### src/rtl/safe_lock_sequencer.sv
// safe_lock_sequencer: top-level control FSM of the safe lock.
// Collects keypad digits into a code, checks it against SECRET, opens a timed
// window on success and enforces a timed lockout after repeated failures.
// It drives one external interval timer through the timer_start/timer_done pair.
// Optional build macro LOCK_FAIL_CNT_EN adds a saturating fail_count output.
module safe_lock_sequencer #(
    parameter int                                CODE_DIGITS       = 4,
    parameter int                                DIGIT_W           = 4,
    parameter logic [CODE_DIGITS*DIGIT_W-1:0]    SECRET            = 16'h1234,
    parameter int                                MAX_ATTEMPTS      = 3,
    parameter int                                LOCKOUT_INTERVALS = 3
) (
    input  logic               clk,
    input  logic               rst,
    input  logic               digit_valid,
    input  logic [DIGIT_W-1:0] digit,
    input  logic               clear,
    input  logic               relock,
    input  logic               timer_done,
    output logic               timer_start,
    output logic               locked,
    output logic               unlocked,
    output logic               lockout,
    output logic               error,
    output logic [1:0]         attempts_left
`ifdef LOCK_FAIL_CNT_EN
    ,
    output logic [7:0]         fail_count
`endif
);

    localparam int CODE_W = CODE_DIGITS * DIGIT_W;
    localparam int CNT_W  = $clog2(CODE_DIGITS + 1);
    localparam logic [CNT_W-1:0] CNT_FULL   = CNT_W'(CODE_DIGITS);
    localparam logic [1:0]       ATT_MAX    = 2'(MAX_ATTEMPTS);
    localparam logic [3:0]       DWELL_INIT = 4'(LOCKOUT_INTERVALS);

    typedef enum logic [2:0] {
        S_LOCKED  = 3'd0,
        S_ENTRY   = 3'd1,
        S_VERIFY  = 3'd2,
        S_OPEN    = 3'd3,
        S_LOCKOUT = 3'd4
    } state_t;

    state_t              state;
    logic [CODE_W-1:0]   code_q;
    logic [CNT_W-1:0]    digit_cnt;
    logic [3:0]          dwell_cnt;

    logic [CODE_W-1:0]   code_shift;
    logic [CNT_W-1:0]    digit_cnt_inc;
    logic                timer_expired;

    // New digit enters at the LS end so the first digit ends up in the MS slot.
    assign code_shift    = {code_q[CODE_W-DIGIT_W-1:0], digit};
    assign digit_cnt_inc = digit_cnt + CNT_W'(1);
    // While timer_start is high the timer still shows its stale zero, so its done flag is meaningless.
    assign timer_expired = timer_done & ~timer_start;

    // Status flags {locked, unlocked, lockout} that belong to a given state.
    function automatic logic [2:0] state_flags(input state_t s);
        case (s)
            S_OPEN:    state_flags = 3'b010;
            S_LOCKOUT: state_flags = 3'b001;
            default:   state_flags = 3'b100;
        endcase
    endfunction

    // Single sequencer: state, code capture, attempt/dwell bookkeeping and all registered outputs.
    always_ff @(posedge clk or posedge rst) begin
        if (rst) begin
            state         <= S_LOCKED;
            code_q        <= '0;
            digit_cnt     <= '0;
            dwell_cnt     <= '0;
            timer_start   <= 1'b0;
            error         <= 1'b0;
            locked        <= 1'b1;
            unlocked      <= 1'b0;
            lockout       <= 1'b0;
            attempts_left <= ATT_MAX;
`ifdef LOCK_FAIL_CNT_EN
            fail_count    <= 8'd0;
`endif
        end else begin
            timer_start <= 1'b0;
            error       <= 1'b0;
            case (state)
                S_LOCKED: begin
                    if (digit_valid) begin
                        code_q      <= code_shift;
                        digit_cnt   <= CNT_W'(1);
                        timer_start <= 1'b1;
                        state       <= S_ENTRY;
                    end
                end
                S_ENTRY: begin
                    if (clear) begin
                        code_q    <= '0;
                        digit_cnt <= '0;
                        state     <= S_LOCKED;
                    end else if (digit_valid) begin
                        code_q      <= code_shift;
                        digit_cnt   <= digit_cnt_inc;
                        timer_start <= 1'b1;
                        if (digit_cnt_inc == CNT_FULL) begin
                            state <= S_VERIFY;
                        end
                    end else if (timer_expired) begin
                        code_q    <= '0;
                        digit_cnt <= '0;
                        state     <= S_LOCKED;
                    end
                end
                S_VERIFY: begin
                    code_q    <= '0;
                    digit_cnt <= '0;
                    if (code_q == SECRET) begin
                        attempts_left                 <= ATT_MAX;
                        timer_start                   <= 1'b1;
                        state                         <= S_OPEN;
                        {locked, unlocked, lockout}   <= state_flags(S_OPEN);
                    end else begin
                        error <= 1'b1;
`ifdef LOCK_FAIL_CNT_EN
                        if (fail_count != 8'hFF) begin
                            fail_count <= fail_count + 8'd1;
                        end
`endif
                        if (attempts_left <= 2'd1) begin
                            attempts_left               <= 2'd0;
                            dwell_cnt                   <= DWELL_INIT;
                            timer_start                 <= 1'b1;
                            state                       <= S_LOCKOUT;
                            {locked, unlocked, lockout} <= state_flags(S_LOCKOUT);
                        end else begin
                            attempts_left <= attempts_left - 2'd1;
                            state         <= S_LOCKED;
                        end
                    end
                end
                S_OPEN: begin
                    if (relock || timer_expired) begin
                        state                       <= S_LOCKED;
                        {locked, unlocked, lockout} <= state_flags(S_LOCKED);
                    end
                end
                S_LOCKOUT: begin
                    if (timer_expired) begin
                        if (dwell_cnt <= 4'd1) begin
                            dwell_cnt                   <= 4'd0;
                            attempts_left               <= ATT_MAX;
                            state                       <= S_LOCKED;
                            {locked, unlocked, lockout} <= state_flags(S_LOCKED);
                        end else begin
                            dwell_cnt   <= dwell_cnt - 4'd1;
                            timer_start <= 1'b1;
                        end
                    end
                end
                default: begin
                    code_q                      <= '0;
                    digit_cnt                   <= '0;
                    state                       <= S_LOCKED;
                    {locked, unlocked, lockout} <= state_flags(S_LOCKED);
                end
            endcase
        end
    end

endmodule

### config.mk
export PLATFORM = ihp-sg13g2
export DESIGN_NAME = safe_lock_sequencer
export DESIGN_NICKNAME = d
export VERILOG_FILES = /design/src/rtl/safe_lock_sequencer.sv
export SDC_FILE = /design/constraint.sdc
export NUM_CORES = 1
export LEC_CHECK = 0
export BUFFER_PORTS_ARGS = -buffer_cell sg13g2_buf_2
export CAP_MARGIN = 20
export CORE_UTILIZATION = 30
export CTS_CLUSTER_SIZE = 4
export DETAILED_ROUTE_END_ITERATION = 16
export SETUP_SLACK_MARGIN = 0.02
export SKIP_LAST_GASP = 1
export SLEW_MARGIN = 20
export SYNTH_ARGS = -nofsm -noshare
export SYNTH_HDL_FRONTEND = slang
export SYNTH_SLANG_ARGS = --single-unit
### constraint.sdc
create_clock -name clk -period 1 [get_ports clk]
set_clock_uncertainty 0.1 [all_clocks]
set_input_delay 0.1 -clock clk [delete_from_list [all_inputs] [get_ports clk]]
set_output_delay 0.1 -clock clk [all_outputs]
set_load 0.01 [all_outputs]
# Word-level counts from Yosys, hierarchy flattened
# Index checks and enable logic that the tools add are counted.
# Widths: inputs -> output; s select.
word_totals:
  regBits: 33
  latchBits: 0
  ramBits: 0
  mem_bits_ro: 0
  input_bits: 10
  out_inout_bits: 7
  elab_cells: 96
  mem_count: 0
op_classes:
  n_addsub: 3
  n_mul: 0
  div_mod_pow: 0
  n_lt_le_gt_ge: 2
  n_eq_ne: 15
  shifts: 0
  muxes: 52
  bitwise_logic: 4
  n_reduce_logical: 10
op_table:
  columns: ["operator", "n"]
  rows:
  - ["$mux 16", 4]
  - ["$pmux 16 s3", 1]
  - ["$mux 3", 12]
  - ["$mux 1", 19]
  - ["$eq 16x13->1 const B", 1]
  - ["$mux 4", 4]
  - ["$pmux 1 s4", 4]
  - ["$pmux 3 s5", 1]
  - ["$ne 2x2->1 const B", 6]
  - ["$pmux 3 s3", 1]
  - ["$mux 2", 4]
  - ["$ne 4x4->1 const B", 2]
  - ["$pmux 4 s2", 1]
  - ["$eq 3x2->1 const B", 2]
  - ["$eq 3x3->1 const B", 2]
  - ["$reduce_and 3->1", 2]
  - ["$reduce_and 6->1", 1]
  - ["$reduce_and 5->1", 1]
  - ["$le 4x1->1 const B", 1]
  - ["$pmux 2 s2", 1]
  - ["$reduce_and 4->1", 1]
  - ["$reduce_or 2->1", 2]
  - ["$sub 4x1->4 const B", 1]
  - ["$add 3x1->3 const B", 1]
  - ["other kinds (9)", 11]

# Depth between registers and ports, before layout
# Gate-level depths: netlist of run 1.
depth:
  depth_word: 6
  mapped_depth: 7
  mapped_depth_nobuf: 5

# Worst setup path after synthesis of run 1
# Ideal clock, no wire load.
synth_path:
  path_kind: "reg-to-reg"
  start: "reg code_q[3]"
  end: "reg locked"
  setup_time_ns: 0.127
  arrival_ns: 0.875
  required_time_ns: 0.773
  slack_ns: -0.102
  stages_incl_launch_ff: 7
  period_less_slack_ns: 1.102
  path_cell_list: "dfrbpq_1 -> nor4_1 -> nand4_1 -> or2_1 -> buf_2 -> a21o_1 -> a22oi_1"
synth_via:
  elab_chain_len: 3
  word_cells_on_any_way: 5
  cone_classes: "2 x eq/ne; 2 x mux; 1 x reduce/logical"
synth_lines:
  columns: ["item", "line", "source"]
  rows:
  - ["start, declared", "47", "logic [CODE_W-1:0] code_q;"]
  - ["start signal, assigned", "92", "code_q <= code_shift;"]
  - ["start signal, assigned", "104", "code_q <= code_shift;"]
  - ["$eq 16x13->1 (*)", "119", "if (code_q == SECRET) begin"]
  - ["$ne 3x3->1 (no line) / $mux 1 (equally long branches)", null, null]
  - ["$reduce_and 5->1 (no line) / $pmux 1 s4 (equally long branches)", null, null]
  - ["end signal, assigned", "123", "{locked, unlocked, lockout} <= state_flags(S_OPEN);"]
  - ["end signal, assigned", "136", "{locked, unlocked, lockout} <= state_flags(S_LOCKOUT);"]
  - ["end signal, assigned", "146", "{locked, unlocked, lockout} <= state_flags(S_LOCKED);"]
  - ["end, declared", "21", "output logic locked,"]
# Mark *: on every way between the ends. The rest lies on a longest branch, timed or not.
# A chain may end at the register's enable or synchronous reset.

# Final worst setup path of run 1
layout_path:
  start: "reg code_q[1]"
  end: "reg dwell_cnt[1]"
layout_via:
  elab_chain_len: 3
layout_lines:
  columns: ["item", "line", "source"]
  rows:
  - ["$eq 16x13->1", "119", null]
  - ["$ne 2x2->1 (no line)", null, null]
  - ["$reduce_and 4->1 (no line)", null, null]
  - ["end signal, assigned", "157", "dwell_cnt <= dwell_cnt - 4'd1;"]
  - ["end, declared", "49", "logic [3:0] dwell_cnt;"]
# Every way passes these cells.

==> impl_metrics.csv, run 1 <==
group,metric,value,unit
die,rows,26,
sta,worst-slew-pin-transition,0.202,ns
layout,final_area,4090,um^2
global_route,grt_pass1_wl,9070,um
synth,ys_ff_latch,33,
clock_tree,clock-sinks,33,
clock_tree,cts_made_buffers,9,
drt,dr.pass1.iters,4,
job,maxCapViolations,0,
setup_path,startpoint,"code_q[1]$_DFFE_PP0P_",
setup_path,critical_path.cell_chain,"nor4_2, nand4_1, o21ai_1, buf_2, nand3_1, a22oi_1",
sta,rsz0062_at_grt,"true",
die,core_area,9810,um^2
setup_path,critPathCapture,"dwell_cnt[1]$_DFFE_PP0P_",
synth,synth_area_per_cell,15.3,um^2
drt,drc,0,
outcome,failed_checks,"negative setup slack",
die,dieArea,18300,um^2
sta,slew_violations,0,
sta,fmax,0.877,GHz
synth,syn_nets,207,
worst_hold_path,hp-class,"primary input to async pin",
layout,num_antenna_cells,0,
sta,fin_crit,1.14,ns
synth,postSynthCellCount,197,
global_route,metal2_usage,0.111,
drt,first_iter_violations,115,
global_route,antenna_found_initial,0,
setup_path,rrSetupSlack,-0.14,ns
drt,wl,5640,um
placed_design,port_buffers,16,
die,die_h,135,um
synth,yosys.area.top_type,"dfrbpq_1",
setup_path,r2r_end,"dwell_cnt[1]$_DFFE_PP0P_",
global_route,grt-busiest-layer,"Metal2",
setup_path,rr_worst_depth,6,
sta,slew_headroom,0.919,
power_and_ir_drop,leakage,378,nW
placed_design,place_ws,-0.136,ns
setup_path,crit_required,1.00,ns
setup_path,worst_setup_path_start_kind,"register",
synth,ys_warn_count,1,
layout,final_layout_size_suffix_gt1_frac,0.198,
global_route,gr-total-overflow,0,
layout,area_growth,36.0,%
power_and_ir_drop,power,5.10,mW
sta,hold_viol,0,
placed_design,placed_area,3710,um^2
placed_design,numPlacedInstances,270,
sta,drv_fanout,0,
drt,wl_per_cell,19.3,um
die,die_w,135,um
die,initial_core_util,0.306,
synth,ys_top_cells_by_area,"dfrbpq_1 (54%), o21ai_1 (7.8%), nand2_1 (7.0%)",
power_and_ir_drop,powerDensity,1250,nW/um^2
layout,layout_commonest_cell,"buf_1",
sta,setup_viol_count_final,31,
drt,vias,1579,
synth,netlist_area,3010,um^2
clock_tree,cts_max_level,3,
clock_tree,cts-root-buf,"buf_4",
setup_path,worstPathArrival,1.14,ns
sta,finalCritPeriodShare,1.14,
drt,ant_nets,0,
drt,viasPerCell,5.39,
clock_tree,clock_path_buffers,2,
global_route,use_metal3,0.0748,
die,io_pins,17,
die,num_tap_cells,0,
clock_tree,clk_pin_slew_worst_paths,0.04,ns
placed_design,gp_congestion,0.467,
setup_path,path_class,"register to register",
layout,final_cells,293,
global_route,grt_max_degree,9,
synth,seq_area_frac_synth,0.538,
setup_path,slowest_stage,"dfrbpq_2",
outcome,status,"finished with violations",
power_and_ir_drop,ir_drop,10.7,mV
sta,fin_ws,-0.140,ns
global_route,grt_usage,0.0456,
setup_path,endpoint_kind,"register",
setup_path,cp_slowest_stage_delay,0.19,ns
global_route,grtUsagemetal4,0.00103,
setup_path,reg2reg_from,"code_q[1]$_DFFE_PP0P_",
layout,fin_nets,298,
placed_design,hpwl,4170,um
clock_tree,tritoncts,"done",
sta,whs,0.102,ns
synth,synth_cell_types,23,
synth,synth_top_cell_area_share,0.538,
clock_tree,clock_latency,0.22,ns
global_route,first_global_vias,1627,
setup_path,cp_max_fo,7,
layout,mostFrequentLayoutCells,"buf_1 (53), inv_1 (35), nand2_1 (28), dfrbpq_1 (28), o21ai_1 (26)",
## sequential cells by signal, indices dropped and copies added (netlist names)
register	flops
error	1
state	3
unlocked	1
dwell_cnt	4
timer_start	1
locked	1
lockout	1
digit_cnt	3
code_q	16
attempts_left	2
## report_power, final
part / switching, mW / total, mW / internal [mW]
clock: 0.330 / 0.680 / 0.350
sequential: 0.188 / 2.62 / 2.43
combinational: 0.823 / 1.80 / 0.979
total: 1.34 / 5.10 / 3.76
## how the worst min path moves through the flow
stage | from | to | slack, ns | depth (start not counted)
6_report | rst | code_q[6]$_DFFE_PP0P_ | 0.10 | 2
5_1_grt | rst | code_q[11]$_DFFE_PP0P_ | 0.1 | 2
4_1_cts | relock | state[1]$_DFFE_PP0P_ | 0.09 | 5
3_5_place_dp | digit[1] | code_q[1]$_DFFE_PP0P_ | 0.16 | 3
3_3_place_gp | digit[3] | code_q[3]$_DFFE_PP0P_ | 0.16 | 3
2_1_floorplan | digit[0] | code_q[0]$_DFFE_PP0P_ | 0.1 | 2
## logic make-up after synthesis
kind of cell | after synthesis | share of synthesized area
flip-flops | 33 | 0.538
buffers and inverters | 37 | 0.0754
multiplexers | 2 | 0.0121
AO/OA/AOI/OAI | 47 | 0.152
AND/OR/NAND/NOR | 78 | 0.223
## timing repair
item,in CTS,in global routing
resized for setup,12,6
hold buffers,4,0
setup endpoints to repair,31,33
setup buffers,2,1
cloned,0,0
pin swaps,4,5
endpoints found under the hold margin,4,0
## stage by stage
step                 util  setup TNS [ns]
floorplan               -          -0.169
global placement    0.378           -1.61
detailed placement  0.378           -1.84
CTS                 0.413           -2.00
global route        0.417           -4.77
finish              0.417           -2.34
## routing by layer
layer   wire, um  vias up
Metal1         -      863
Metal2      3030      686
Metal3      2500       30
Metal4       112        0
Metal5         0        -
## worst max-delay path: cells and delay by family, from the launching register on
| family | cells | cell delay, ns |
|---|---|---|
| simple gates | 3 | 0.35 |
| compound gates | 2 | 0.22 |
| flops | 1 | 0.19 |
| buf+inv | 1 | 0.15 |
## cell usage after synthesis
master and number:
dfrbpq_1 33, nand2_1 29, inv_1 28, o21ai_1 26
a21oi_1 9, nand2b_1 9, a22oi_1 7, nor2b_1 7
and2_1 6, nor2_1 6, a21o_1 5, buf_2 5
buf_1 4, nand3_1 4, nand4_1 4, nor3_1 4
or2_1 3, mux2_1 2, nand3b_1 2, and3_1 1
nor2_2 1, nor2b_2 1, nor4_1 1
## final cells by class
type | count | area, um^2
fill | 633 | 5720
sequential | 33 | 1630
multi-input combinational | 127 | 1210
timing repair buffer | 89 | 934
inverter | 28 | 152
clock buffer | 9 | 131
clock inverter | 7 | 38.1
Note: power is estimated with default switching activity, not from simulation.
==> run 2, diff against run 1 <==
Settings changed: ABC_AREA set to 1, CORE_ASPECT_RATIO set to 1.75.
==> impl_metrics.csv, run 2 <==
group,metric,value,unit
power_and_ir_drop,power,4.90,mW
power_and_ir_drop,powerDensity,1190,nW/um^2
setup_path,path_class,"register to register",
sta,fin_crit,1.09,ns
drt,viasPerCell,5.11,
drt,dr.pass1.iters,4,
synth,yosys.area.top_type,"dfrbpq_1",
global_route,antenna_found_initial,0,
layout,num_antenna_cells,0,
synth,synth_area_per_cell,14.8,um^2
layout,area_growth,38.6,%
die,rows,34,
sta,worst-slew-pin-transition,0.232,ns
drt,vias,1579,
synth,synth_common_cells,"nand2_1 (56), dfrbpq_1 (33), inv_1 (31)",
synth,syn_nets,212,
layout,final_area,4140,um^2
power_and_ir_drop,ir_drop,11.8,mV
drt,ant_nets,0,
die,initial_core_util,0.310,
placed_design,gp_congestion,0.470,
drt,drc,0,
sta,drv_fanout,0,
layout,fin_nets,314,
global_route,grt_max_degree,9,
synth,postSynthCellCount,202,
setup_path,endpoint_kind,"register",
sta,fin_ws,-0.0917,ns
setup_path,rr_worst_depth,7,
layout,final_core_util,0.430,
sta,hold_viol,0,
setup_path,rrSetupSlack,-0.09,ns
outcome,status,"finished with violations",
sta,fmax,0.916,GHz
layout,num-fill-cells,625,
clock_tree,clock-sinks,33,
clock_tree,clk_pin_slew_worst_paths,0.04,ns
sta,slew_headroom,0.907,
global_route,grt_usage,0.0461,
synth,ys_warn_count,1,
placed_design,port_buffers,16,
drt,first_iter_violations,82,
power_and_ir_drop,leakage,360,nW
outcome,failed_checks,"negative setup slack",
synth,synth_most_common_cell,"nand2_1",
clock_tree,cts-root-buf,"buf_4",
layout,layout_commonest_cell,"buf_1",
placed_design,place_ws,-0.123,ns
layout,largest_register_ffs,16,
setup_path,r2r_end,"digit_cnt[0]$_DFFE_PP0P_",
clock_tree,clock_latency,0.22,ns
drt,wl_per_cell,18.1,um
job,maxCapViolations,0,
setup_path,worstPathArrival,1.09,ns
synth,ys_top_cells_by_area,"dfrbpq_1 (54%), nand2_1 (14%), o21ai_1 (7.9%)",
setup_path,reg2reg_from,"state[1]$_DFFE_PP0P_",
clock_tree,clock_path_buffers,2,
synth,seq_area_frac_synth,0.542,
synth,synth_top_cell_area_share,0.542,
global_route,first_global_vias,1572,
die,die_w,110,um
synth,ys_ff_latch,33,
setup_path,worst_setup_path_start_kind,"register",
setup_path,cp_max_fo,4,
clock_tree,cts_max_level,3,
global_route,grt_pass1_wl,9350,um
synth,netlist_area,2980,um^2
clock_tree,tritoncts,"done",
sta,setup_viol_count_final,32,
worst_hold_path,hp-class,"primary input to async pin",
sta,tns,-1.68,ns
global_route,gr-total-overflow,0,
placed_design,hpwl,4150,um
clock_tree,cts_made_buffers,9,
die,io_pins,17,
sta,rsz0062_at_grt,"true",
drt,wl,5580,um
synth,synth_cell_types,20,
die,num_tap_cells,0,
layout,final_layout_size_suffix_gt1_frac,0.327,
placed_design,placed_area,3590,um^2
sta,slew_violations,0,
setup_path,crit_required,1.00,ns
die,die_h,167,um
sta,finalCritPeriodShare,1.09,
layout,mostFrequentLayoutCells,"buf_1 (55), inv_1 (36), nand2_1 (34)",
synth,synth_ff_type,"dfrbpq_1",
die,dieArea,18400,um^2
die,core_area,9620,um^2
layout,regMostFlops,"code_q",
layout,largestRegisters,"code_q x16, dwell_cnt x4",
[run 2: cells by family (layout without fill, tap and decap cells)]
family                    after synthesis  in the layout  synth area share
AOI/OAI and AO/OA                      34             34             0.105
xor gates and xnor gates                3              3            0.0146
buffers and inverters                  36            143            0.0779
DFF                                    33             33             0.542
and+or+nand+nor                        96             96             0.260
[run 2: how the worst max path moves through the flow]
stage	from	to	slack, ns	cells past startpoint
after floorplan	state[0]$_DFFE_PP0P_	code_q[10]$_DFFE_PP0P_	-0.04	7
after global placement	state[1]$_DFFE_PP0P_	digit_cnt[1]$_DFFE_PP0P_	-0.14	8
after detailed placement	state[0]$_DFFE_PP0P_	state[1]$_DFFE_PP0P_	-0.12	7
after CTS	state[0]$_DFFE_PP0P_	code_q[15]$_DFFE_PP0P_	-0.06	9
after global routing	state[1]$_DFFE_PP0P_	digit_cnt[0]$_DFFE_PP0P_	-0.17	7
final	state[1]$_DFFE_PP0P_	digit_cnt[0]$_DFFE_PP0P_	-0.09	7
[run 2: cell type report]
class,instances,area (um^2),share of cell area
timing repair buffer,94,851,0.206
sequential,33,1630,0.393
clock buffer,9,131,0.0316
inverter,33,198,0.0478
clock inverter,7,38.1,0.00921
multi-input combinational,133,1290,0.312
[run 2: critical path, stage by stage (launching register included)]
cell      delay, ns
dfrbpq_2       0.21
nor2_2         0.10
nand3_1        0.14
buf_2          0.12
buf_2          0.08
o21ai_1        0.11
nor2_1         0.05
a21oi_1        0.06
[run 2: per-layer routing]
| layer | share of wire | vias to the layer above | wire (um) | GRT usage |
|---|---|---|---|---|
| Metal1 | - | 871 | - | - |
| Metal5 | 0 | - | 0 | 0 |
| Metal2 | 0.62 | 682 | 3450 | 0.139 |
| Metal4 | 0.028 | 0 | 159 | 0 |
| Metal3 | 0.35 | 26 | 1970 | 0.0559 |
[run 2: where the power goes]
part | internal [mW] | switching, mW
clock network | 0.350 | 0.324
logic | 0.784 | 0.891
registers | 2.37 | 0.181
[run 2: metrics by stage]
| step | cells | hold slack (ns) |
|---|---|---|
| 6_report | 309 | 0.0871 |
| 5_1_grt | 309 | 0.0845 |
| 4_1_cts | 308 | 0.0832 |
| 3_5_place_dp | 273 | 0.174 |
| 3_3_place_gp | 273 | 0.176 |
| 2_1_floorplan | 202 | 0.110 |
[run 2: repair_timing]
item                                    in CTS  in global routing
endpoints found under the setup margin      32                 33
gates cloned                                 0                  0
setup buffers                               15                  4
gates resized for setup                     36                 15
hold buffers                                 4                  0
endpoints found under the hold margin        4                  0
pin swaps                                   22                 19
==> run 3, diff against run 2 <==
Settings changed: ABC_AREA 1 to unset.
==> impl_metrics.csv, run 3 (same netlist as run 1, synthesis figures left out) <==
group,metric,value,unit
setup_path,crit_required,1.00,ns
sta,rsz0062_at_grt,"true",
die,initial_core_util,0.310,
global_route,metal2_usage,0.132,
worst_hold_path,hp-class,"primary input to async pin",
sta,slew_violations,0,
clock_tree,clock_path_buffers,2,
power_and_ir_drop,powerDensity,1250,nW/um^2
placed_design,numPlacedInstances,268,
setup_path,r2r_end,"state[1]$_DFFE_PP0P_",
clock_tree,tritoncts,"done",
power_and_ir_drop,pwr-share-clk,0.129,
layout,final_cells,294,
clock_tree,clock-sinks,33,
layout,fin_nets,299,
drt,wl,5530,um
sta,hold_viol,0,
setup_path,path_depth,5,
placed_design,place_ws,-0.129,ns
global_route,grt_pass1_wl,9010,um
job,maxCapViolations,0,
clock_tree,clock_latency,0.22,ns
clock_tree,cts_made_buffers,9,
drt,viasPerCell,5.24,
outcome,failed_checks,"negative setup slack",
power_and_ir_drop,power_frac_comb,0.359,
global_route,grt_usage,0.0448,
layout,area_growth,36.3,%
sta,setup_viol_count_final,33,
die,core_area,9690,um^2
sta,worst-slew-pin-transition,0.190,ns
global_route,use_metal3,0.0569,
global_route,grt-busiest-layer,"Metal2",
setup_path,cp_max_fo,5,
setup_path,path_class,"register to register",
layout,layout_commonest_cell,"buf_1",
drt,drc,0,
setup_path,path_delay_family,"simple AND/OR/NAND/NOR gates",
die,die_h,167,um
global_route,gr-total-overflow,0,
clock_tree,clk_pin_slew_worst_paths,0.04,ns
die,num_tap_cells,0,
global_route,first_global_vias,1489,
layout,largestRegisters,"code_q x16, dwell_cnt x4",
power_and_ir_drop,leakage,371,nW
sta,fin_ws,-0.144,ns
sta,fin_crit,1.14,ns
setup_path,critical_path.cell_chain,"nor4_2, nand4_1, or2_2, o21ai_1, a21o_1",
die,io_pins,17,
global_route,antenna_found_initial,0,
drt,drt-metal2-wl,3350,um
die,rows,34,
drt,dr.pass1.iters,4,
die,dieArea,18500,um^2
drt,vias,1542,
drt,first_iter_violations,77,
placed_design,hpwl,4340,um
drt,ant_nets,0,
sta,slew_headroom,0.924,
die,die_w,111,um
drt,wl_metal4,300,um
setup_path,rrSetupSlack,-0.14,ns
layout,num_antenna_cells,0,
sta,finalCritPeriodShare,1.14,
power_and_ir_drop,power.net_switching,1.33,mW
layout,mostFrequentLayoutCells,"buf_1 (54), inv_1 (35), nand2_1 (27), dfrbpq_1 (27), o21ai_1 (26)",
power_and_ir_drop,sw_frac_of_total,0.260,
setup_path,slowest_stage,"or2_2",
outcome,status,"finished with violations",
placed_design,gp_congestion,0.459,
layout,largest_register_ffs,16,
setup_path,crit_buf_inv,0,
drt,wl_metal3,1870,um
clock_tree,cts-root-buf,"buf_4",
layout,regMostFlops,"code_q",
layout,final_layout_size_suffix_gt1_frac,0.211,
drt,wl_per_cell,18.8,um
setup_path,reg2reg_from,"code_q[15]$_DFFE_PP0P_",
setup_path,endpoint_kind,"register",
global_route,grtUsagemetal4,0,
power_and_ir_drop,p_int,3.78,mW
setup_path,cp_slowest_stage_delay,0.21,ns
power_and_ir_drop,share_seq_of_total_power,0.512,
setup_path,worstPathArrival,1.15,ns
sta,fmax,0.874,GHz
global_route,grt_max_degree,9,
sta,drv_fanout,0,
placed_design,port_buffers,16,
setup_path,rr_worst_depth,5,
setup_path,worst_setup_path_start_kind,"register",
clock_tree,cts_max_level,3,
power_and_ir_drop,ir_drop,8.69,mV
[run 3: cell type report]
class	count	area, um^2
fillers	609	5590
flip-flops and latches	33	1630
multi-input cells	127	1220
repair buffers	90	925
inverters	28	152
clock buffers	9	131
clock inverters	7	38.1
[run 3: power by group through the flow]
stage	registers [mW]	clock network [mW]	logic [mW]
after floorplan	2.62	0	0.881
after global placement	2.63	0	1.46
after detailed placement	2.63	0	1.48
after CTS	2.62	0.681	1.81
after global routing	2.65	0.738	2.03
final	2.62	0.660	1.83
[run 3: worst max-delay path by stage]
stage | startpoint | to | slack (ns)
after CTS | code_q[15]$_DFFE_PP0P_ | dwell_cnt[1]$_DFFE_PP0P_ | -0.13
after detailed placement | dwell_cnt[1]$_DFFE_PP0P_ | attempts_left[0]$_DFFE_PP1P_ | -0.13
final | code_q[15]$_DFFE_PP0P_ | state[1]$_DFFE_PP0P_ | -0.14
after global placement | code_q[15]$_DFFE_PP0P_ | dwell_cnt[1]$_DFFE_PP0P_ | -0.13
after floorplan | timer_start$_DFF_PP0_ | attempts_left[0]$_DFFE_PP1P_ | -0.04
after global routing | code_q[15]$_DFFE_PP0P_ | dwell_cnt[1]$_DFFE_PP0P_ | -0.21
[run 3: through the flow]
step           setup TNS (ns)  utilization  instance area, um^2  total power, mW  hold slack [ns]
2_1_floorplan          -0.169            -                 3070             3.50           0.0956
3_3_place_gp            -2.06        0.378                 3660             4.08            0.162
3_5_place_dp            -2.22        0.378                 3660             4.11            0.167
4_1_cts                 -2.36        0.419                 4060             5.11           0.0790
5_1_grt                 -4.89        0.423                 4100             5.42           0.0896
6_report                -2.75        0.423                 4100             5.11           0.0814
[run 3: repair_timing]
item                                   in CTS  in global routing
gates resized for setup                    15                  8
endpoints found under the hold margin       4                  0
hold buffers                                4                  0
setup buffers                               5                  1
setup endpoints to repair                  31                 33
pin swaps                                   9                  4
[run 3: per-layer routing]
| layer | share of wire | up-vias |
|---|---|---|
| Metal1 | - | 864 |
| Metal2 | 0.61 | 643 |
| Metal3 | 0.34 | 35 |
| Metal4 | 0.054 | 0 |
| Metal5 | 0 | - |
